**config.mk**
```make
export PLATFORM = ihp-sg13g2
export DESIGN_NAME = multi_cycle_ctrl
export DESIGN_NICKNAME = d
export VERILOG_FILES = /design/src/rtl/multi_cycle_ctrl.sv
export SDC_FILE = /design/constraint.sdc
export NUM_CORES = 1
export LEC_CHECK = 0
export ABC_AREA = 1
export BUFFER_PORTS_ARGS = -buffer_cell sg13g2_buf_1
export CAP_MARGIN = 20
export CORE_UTILIZATION = 50
export DETAILED_ROUTE_END_ITERATION = 12
export PLACE_DENSITY = 0.79
export SYNTH_ARGS = -nofsm -noshare
export SYNTH_HDL_FRONTEND = slang
export SYNTH_SLANG_ARGS = --single-unit
```
**constraint.sdc**
```tcl
create_clock -name clk -period 1.91 [get_ports clk]
set_input_delay 0.0955 -clock clk [delete_from_list [all_inputs] [get_ports clk]]
set_output_delay 0.0955 -clock clk [all_outputs]
set_load 0.01 [all_outputs]
```
**src/rtl/multi_cycle_ctrl.sv**
```systemverilog
// Control FSM for the multi-cycle MIPS datapath: sequences fetch/decode/execute/
// memory/writeback, counts retired instructions and flags unsupported opcodes.
module multi_cycle_ctrl (
    input  logic       clk,
    input  logic       reset,
    input  logic [5:0] opcode,
    input  logic       zero,
    output logic       regWrite,
    output logic       regDst,
    output logic       memToReg,
    output logic       memRead,
    output logic       memWrite,
    output logic       iorD,
    output logic       irWrite,
    output logic       aluSrcA,
    output logic [1:0] aluSrcB,
    output logic [1:0] aluOp,
    output logic [1:0] pcSource,
    output logic       pcEn,
    output logic [3:0] state,
    output logic [15:0] instCount,
    output logic       illegal
);
    typedef enum logic [3:0] {
        FETCH  = 4'd0,  DECODE = 4'd1,  MEMADR = 4'd2,  MEMRD  = 4'd3,
        MEMWB  = 4'd4,  MEMWR  = 4'd5,  EXEC   = 4'd6,  RWB    = 4'd7,
        BRANCH = 4'd8,  JUMP   = 4'd9,  ADDIEX = 4'd10, ADDIWB = 4'd11
    } stateT;

    localparam logic [5:0] opRtype = 6'b000000;
    localparam logic [5:0] opLw    = 6'b100011;
    localparam logic [5:0] opSw    = 6'b101011;
    localparam logic [5:0] opBeq   = 6'b000100;
    localparam logic [5:0] opJ     = 6'b000010;
    localparam logic [5:0] opAddi  = 6'b001000;

    stateT curState, nextState;
    logic  retire, badOp;
    logic  pcWrite, pcWriteCond;

    assign state = curState;

    // Next state; unused encodings 12-15 fall through to FETCH.
    always_comb begin
        nextState = FETCH;
        retire    = 1'b0;
        badOp     = 1'b0;
        case (curState)
            FETCH:  nextState = DECODE;
            DECODE: begin
                case (opcode)
                    opLw, opSw: nextState = MEMADR;
                    opRtype:    nextState = EXEC;
                    opBeq:      nextState = BRANCH;
                    opJ:        nextState = JUMP;
                    opAddi:     nextState = ADDIEX;
                    default:    badOp     = 1'b1;
                endcase
            end
            MEMADR: nextState = (opcode == opLw) ? MEMRD : MEMWR;
            MEMRD:  nextState = MEMWB;
            EXEC:   nextState = RWB;
            ADDIEX: nextState = ADDIWB;
            MEMWB, MEMWR, RWB, BRANCH, JUMP, ADDIWB: retire = 1'b1;
            default: nextState = FETCH;
        endcase
    end

    // Moore outputs; held low during reset so FETCH cannot load PC/IR.
    always_comb begin
        regWrite    = 1'b0;
        regDst      = 1'b0;
        memToReg    = 1'b0;
        memRead     = 1'b0;
        memWrite    = 1'b0;
        iorD        = 1'b0;
        irWrite     = 1'b0;
        aluSrcA     = 1'b0;
        aluSrcB     = 2'b00;
        aluOp       = 2'b00;
        pcSource    = 2'b00;
        pcWrite     = 1'b0;
        pcWriteCond = 1'b0;
        if (!reset) begin
            case (curState)
                FETCH: begin
                    memRead = 1'b1; irWrite = 1'b1; aluSrcB = 2'b01; pcWrite = 1'b1;
                end
                DECODE: aluSrcB = 2'b11;
                MEMADR, ADDIEX: begin
                    aluSrcA = 1'b1; aluSrcB = 2'b10;
                end
                MEMRD: begin
                    memRead = 1'b1; iorD = 1'b1;
                end
                MEMWB: begin
                    regWrite = 1'b1; memToReg = 1'b1;
                end
                MEMWR: begin
                    memWrite = 1'b1; iorD = 1'b1;
                end
                EXEC: begin
                    aluSrcA = 1'b1; aluOp = 2'b10;
                end
                RWB: begin
                    regWrite = 1'b1; regDst = 1'b1;
                end
                BRANCH: begin
                    aluSrcA = 1'b1; aluOp = 2'b01; pcWriteCond = 1'b1; pcSource = 2'b01;
                end
                JUMP: begin
                    pcWrite = 1'b1; pcSource = 2'b10;
                end
                ADDIWB: regWrite = 1'b1;
                default: ;
            endcase
        end
        pcEn = pcWrite | (pcWriteCond & zero);
    end

    always_ff @(posedge clk) begin
        if (reset) begin
            curState  <= FETCH;
            instCount <= 16'd0;
            illegal   <= 1'b0;
        end else begin
            curState <= nextState;
            if (retire) instCount <= instCount + 16'd1;
            if (badOp)  illegal   <= 1'b1;
        end
    end
endmodule

```
== Word-level counts from Yosys, hierarchy flattened ==
Index checks and enable logic that the tools add are counted.
Word-level totals
  bits in registers: 21
Cells by class
  muxes and demuxes: 32
  reduce and logical (&&, ||, !) cells: 11
  bitwise operators: 2
  equal/unequal tests: 16
  $add $sub $neg: 1
Operators by type and width (number)
  $pmux 4 s6: 1
  $mux 1: 23
  $pmux 4 s5: 1
  $add 16x1->16 const B: 1
  $eq 4x3->1 const B: 4
  $eq 4x4->1 const B: 4
  $eq 6x6->1 const B: 2
  $reduce_or 6->1: 2
  $reduce_or 2->1: 5
  $eq 4x2->1 const B: 2
  $pmux 2 s2: 2
  $eq 6x2->1 const B: 1
  $eq 6x3->1 const B: 1
  $eq 6x4->1 const B: 1
  $logic_not 6->1: 1
  $mux 2: 3
  $pmux 2 s3: 1
  $eq 4x1->1 const B: 1
  $logic_not 4->1: 1
  $reduce_or 4->1: 1
  $mux 3: 1
  $reduce_or 3->1: 1
  $and 1x1->1: 1
  $or 1x1->1: 1

== Depth between registers and ports, before layout ==
Gate-level depths: netlist of run 1.
  depth in word-level cells: 5
  gate-level depth with buffers: 11
  depth with buffers taken out: 11

== Worst setup path after synthesis of run 1 ==
No wires, ideal clock.
  path kind: flip-flop to flip-flop
  start point: register curState[0], in the netlist state[0]
  end point: register instCount[13]
  cell stages (with the launch flop): 11
  path slack: 0.495 ns
  arrival time: 1.285 ns
  path buffers: 0
  period minus slack after synthesis: 1.415 ns
  path through: dfrbpq_1 > inv_4 > nand2_2 > nor2b_2 > nand4_1 > nor3_2 > nand4_1 > nor2_1 > and2_1 > nor2_1 > nor3_1
Between the ends
  cells in the longest elaborated chain, start to end: 3
  elaborated cells between the ends (all ways): 8
  those cells by class: eq/ne (6); mux (1); reduce/logical (1)
RTL lines
  from (decl): line 37  | stateT curState, nextState;
  from (signal assigned): line 127  | curState <= nextState;
  $eq 4x4->1 or $eq 4x3->1 (tied branches): line 48  | case (curState)
  $reduce_or 6->1 (*): line 48
  $mux 1 (*): line 48
  to (signal assigned): line 128  | if (retire) instCount <= instCount + 16'd1;
  to (decl): line 21  | output logic [15:0] instCount,
Mark *: on every way between the ends. The rest lies on a longest branch, timed or not.
A chain may end at the register's enable or synchronous reset.

== Worst setup path in the final report of run 1 ==
Same ends and word-level chain as after synthesis.

==> impl_metrics.env, run 1 <==
export IMPL_hold_buffers=0
export IMPL_wl_per_cell_um=17.4
export IMPL_core_area_mm2=0.00419
export IMPL_post_cts_setup_buffers=0
export IMPL_drt_pass1_iterations=4
export IMPL_die_area_mm2=0.0102
export IMPL_drv_slew=0
export IMPL_grt_pass1_wl_mm=6.87
export IMPL_ys_seq_area_frac=0.472
export IMPL_drc_errors=0
export IMPL_cts_tree="built"
export IMPL_antenna_found_initial=0
export IMPL_clock_path_buffers=2
export IMPL_p_switching_mw=0.127
export IMPL_ios=45
export IMPL_synth_seq_cells=21
export IMPL_crit_arrival_ps=1680
export IMPL_cts_resized=0
export IMPL_wirelength_mm=4.11
export IMPL_cts_clk_slew_worst_paths_ps=70
export IMPL_netlist_top_cells_area="dfrbpq_1 47%, nor2_1 11%, nor3_1 7.9%"
export IMPL_vias=1172
export IMPL_die_w_um=101
export IMPL_clk_latency_ps=190
export IMPL_tightest_slew_ps=207
export IMPL_diodes=0
export IMPL_period_minus_slack_ps=1620
export IMPL_grt_ovfl_total=0
export IMPL_p_sw_frac=0.160
export IMPL_slew_headroom=0.918
export IMPL_area_growth_pct=24.2
export IMPL_io_buffers=44
export IMPL_grt_max_degree=9
export IMPL_pwr_share_clk=0.187
export IMPL_root_buffer="buf_2"
export IMPL_cts_made_buffers=5
export IMPL_clock_sinks=21
export IMPL_outcome="finished clean"
export IMPL_die_height_um=101
export IMPL_p_int_mw=0.667
export IMPL_postRouteAntennaNets=0
export IMPL_worst_path_max_fanout=6
export IMPL_hold_viol=0
export IMPL_h_tree_depth=2
export IMPL_rows=17
export IMPL_layout_commonest_cell="buf_1"
export IMPL_fin_ws_ps=292
export IMPL_synth_top_area_share=0.472
export IMPL_crit_type="reg2reg"
export IMPL_rsz0062_at_grt="false"
export IMPL_required_ps=1980
export IMPL_grt_usage=0.0600
export IMPL_synthCells=164
export IMPL_r2r_slack_ps=290
export IMPL_layout_common_cells="47 x buf_1, 34 x nor2_1, 30 x inv_1"
export IMPL_syn_avg_cell_area_um2=13.3
export IMPL_comb_power_share=0.059
export IMPL_seq_power_share=0.754
export IMPL_hpwlAfterDp_mm=3.49
export IMPL_fill_cells=236
export IMPL_end_kind="flop"
export IMPL_fin_skew_ps=6.82
export IMPL_start_kind="flop"
export IMPL_synth_warnings=1
export IMPL_total_power_mw=0.794
export IMPL_drt_iter0_drc=42
export IMPL_fmax_mhz=618
export IMPL_pre_cts_ws_ps=347
export IMPL_nets=244
export IMPL_p_leak_nw=99.3
export IMPL_hold_class="in2reg"
export IMPL_ir_drop_v=0.00166
export IMPL_yosys_area_top_type="dfrbpq_1"
export IMPL_drv_fanout=0
export IMPL_place_gp_congestion=0.514
export IMPL_netlist_area_mm2=0.00218
export IMPL_powerDensity_mw_per_mm2=294
export IMPL_ys_types=23
export IMPL_fin_setup_tns_ps=0
export IMPL_max_cap_violations=0
export IMPL_drive_gt1_frac=0.0424
export IMPL_start_util=0.519
export IMPL_finalSetupViolCount=0
export IMPL_finalCritPeriodShare=0.847
export IMPL_n_tap_cell=0
export IMPL_routed_via_density=4.97
export IMPL_grt_pass1_vias=1183
==> cells by family (layout without fill, tap and decap cells) <==
group | after synthesis | in the layout | synth area share
simple gates | 94 | 94 | 0.364
buf+inv | 31 | 83 | 0.0825
flops | 21 | 21 | 0.472
compound gates | 15 | 15 | 0.0642
xor+xnor | 2 | 2 | 0.0133
other cells | 1 | 21 | 0.00333
==> synthesized netlist by cell type <==
library cell / instances
nor4_1: 1
and2_1: 1
tiehi: 1
nor2b_1: 3
buf_1: 3
dfrbpq_1: 21
nor2_1: 34
nor3_1: 19
a21oi_1: 7
xor2_1: 1
nand2b_1: 4
a21o_1: 1
nand2_2: 1
nor2b_2: 1
nand2_1: 17
o21ai_1: 7
inv_4: 1
nand4_1: 4
inv_1: 27
nand3_1: 6
xnor2_1: 1
nor3_2: 2
and3_1: 1
==> final cells by class <==
cell class              instances  area [µm²]  area share
flip-flops and latches         21        1030       0.381
clock buffers                   5        45.4      0.0168
tie cells                      21         152      0.0564
clock inverters                 3        16.3     0.00604
multi-input cells             111         962       0.356
inverters                      28         158      0.0584
repair buffers                 47         341       0.126
==> registers in the layout (all words and copies together) (netlist names) <==
signal and flops:
instCount 16, state 4, illegal 1
==> power groups by stage <==
| stage | combinational [mW] | sequential [mW] | clock [mW] |
|---|---|---|---|
| floorplan | 0.0277 | 0.610 | 0 |
| global placement | 0.0459 | 0.609 | 0 |
| detailed placement | 0.0466 | 0.609 | 0 |
| CTS | 0.0468 | 0.598 | 0.156 |
| global route | 0.0541 | 0.597 | 0.175 |
| finish | 0.0469 | 0.599 | 0.149 |
==> path summary, 6_finish.rpt <==
| kind | startpoint | to | cells after the start |
|---|---|---|---|
| min | reset | illegal$_SDFFE_PP0P_ | 2 |
| max reg2reg | state[0]$_SDFF_PP0_ | instCount[13]$_SDFFE_PP0P_ | 10 |
| max | state[0]$_SDFF_PP0_ | instCount[13]$_SDFFE_PP0P_ | 10 |
| min reg2reg | illegal$_SDFFE_PP0P_ | illegal$_SDFFE_PP0P_ | 2 |
==> worst max-delay path: stages, from the launching register on <==
cell	delay, ps
dfrbpq_1	270
inv_4	60
nand2_2	60
nor2b_2	150
nand4_1	190
nor3_2	160
nand4_1	210
nor2_1	140
and2_1	130
nor2_1	40
nor3_1	80
==> through the flow <==
stage                     cell area [µm²]   util  hold WS [ps]  cells
after CTS                            2700  0.644           113    236
after global routing                 2700  0.644           114    236
after detailed placement             2640  0.630           290    228
after global placement               2640  0.630           291    228
after floorplan                      2320      -           264    184
final                                2700  0.644           110    236
==> per-layer routing <==
| metal | wire, µm | GRT usage | vias to the layer above |
|---|---|---|---|
| Metal1 | - | - | 656 |
| Metal2 | 2390 | 0.160 | 491 |
| Metal3 | 1640 | 0.0895 | 25 |
| Metal4 | 78 | 0 | 0 |
| Metal5 | 0 | 0 | - |
Power figures use the tool's default switching activity.
==> run 2: changes to the inputs <==
- clock period: 1.91 -> 1.5 ns (I/O delays scaled with it)
==> impl_metrics.env, run 2 (synthesis results as in run 1) <==
export IMPL_outcome="finished clean"
export IMPL_place_gp_congestion=0.511
export IMPL_fin_skew_ps=4.32
export IMPL_slew_headroom=0.912
export IMPL_crit_type="reg2reg"
export IMPL_tightest_slew_ps=221
export IMPL_rsz0062_at_grt="true"
export IMPL_die_area_mm2=0.0102
export IMPL_grt_pass1_wl_mm=7.11
export IMPL_layout_common_cells="58 x buf_1, 33 x nor2_1, 30 x inv_1"
export IMPL_multi_input_area_um2=965
export IMPL_area_growth_pct=28.4
export IMPL_drt_iter0_drc=58
export IMPL_core_area_mm2=0.00419
export IMPL_drive_gt1_frac=0.0484
export IMPL_grt_pass1_vias=1205
export IMPL_drt_pass1_iterations=4
export IMPL_largest_reg_flops=16
export IMPL_crit_arrival_ps=1550
export IMPL_drv_slew=0
export IMPL_hold_class="in2reg"
export IMPL_required_ps=1590
export IMPL_fin_setup_tns_ps=0
export IMPL_ff_latch_area_mm2=0.00103
export IMPL_start_util=0.519
export IMPL_clk_latency_ps=190
export IMPL_hold_viol=0
export IMPL_finalSetupViolCount=0
export IMPL_drc_errors=0
export IMPL_final_area_mm2=0.00280
export IMPL_grt_ovfl_total=0
export IMPL_worst_path_max_fanout=4
export IMPL_clock_path_buffers=2
export IMPL_pre_cts_ws_ps=16.6
export IMPL_powerDensity_mw_per_mm2=363
export IMPL_rows=17
export IMPL_hold_buffers=0
export IMPL_ir_drop_v=0.00410
export IMPL_antenna_found_initial=0
export IMPL_max_cap_violations=0
export IMPL_wirelength_mm=4.37
export IMPL_regMostFlops="instCount"
export IMPL_postRouteAntennaNets=0
export IMPL_hpwlAfterDp_mm=3.66
export IMPL_n_tap_cell=0
export IMPL_period_minus_slack_ps=1460
export IMPL_vias=1203
export IMPL_layout_commonest_cell="buf_1"
export IMPL_start_kind="flop"
export IMPL_grt_usage=0.0615
export IMPL_root_buffer="buf_2"
export IMPL_finalCritPeriodShare=0.976
export IMPL_clock_sinks=21
export IMPL_diodes=0
export IMPL_routed_via_density=4.85
export IMPL_ios=45
export IMPL_instances_no_fill=248
export IMPL_die_w_um=101
export IMPL_drv_fanout=0
export IMPL_fmax_mhz=683
export IMPL_die_height_um=101
export IMPL_grt_max_degree=9
export IMPL_holdWs_ps=126
export IMPL_io_buffers=44
export IMPL_wl_per_cell_um=17.6
export IMPL_fin_ws_ps=36.0
export IMPL_cts_clk_slew_worst_paths_ps=60
export IMPL_end_kind="flop"
export IMPL_h_tree_depth=2
export IMPL_dp_cells=233
export IMPL_p_leak_nw=94.0
export IMPL_cts_tree="built"
export IMPL_placed_area_mm2=0.00268
export IMPL_fill_cells=233
export IMPL_cts_made_buffers=5
export IMPL_nets=256
run 2: per-layer routing:
layer | routed length, µm | GRT usage
Metal2 | 2590 | 0.167
Metal4 | 73 | 0
Metal5 | 0 | 0
Metal3 | 1710 | 0.0899
run 2: power breakdown:
part / switching, mW / internal [mW]
registers: 0.00236 / 0.758
logic: 0.0435 / 0.0202
clock network: 0.117 / 0.0726
total: 0.163 / 0.851
run 2: worst max-delay path: stages, from the launching register on:
cell	delay, ps
dfrbpq_1	190
xnor2_1	140
nor2b_2	100
nand4_1	180
nor3_2	130
nand4_1	130
buf_2	120
nor3_2	120
buf_1	110
nand3_1	70
nand2_1	50
nor2b_1	30
run 2: stage by stage:
stage                     utilization  total power, mW
after detailed placement        0.638            0.837
final                           0.667             1.01
after global routing            0.667             1.04
after global placement          0.638            0.836
after floorplan                     -            0.812
after CTS                       0.655             1.02
run 2: cell type report:
cell class,count,area share
clock inverters,3,0.00584
repair buffers,59,0.154
tie cells,21,0.0545
inverters,28,0.0565
multi-input cells,111,0.345
clock buffers,5,0.0162
flip-flops and latches,21,0.368
run 2: worst paths after layout:
kind | endpoint | start | cells after the start | slack (ps)
worst max register to register | instCount[15]$_SDFFE_PP0P_ | state[2]$_SDFF_PP0_ | 11 | 40
worst min register to register | illegal$_SDFFE_PP0P_ | illegal$_SDFFE_PP0P_ | 2 | 300
worst min-delay path | instCount[1]$_SDFFE_PP0P_ | reset | 2 | 130
worst max-delay path | instCount[15]$_SDFFE_PP0P_ | state[2]$_SDFF_PP0_ | 11 | 40
run 2: repair_timing:
item                       CTS  global route
gates resized for setup      0             1
hold endpoints to repair     0             0
setup endpoints to repair    1             4
setup buffers                1             6
pin swaps                    1             3
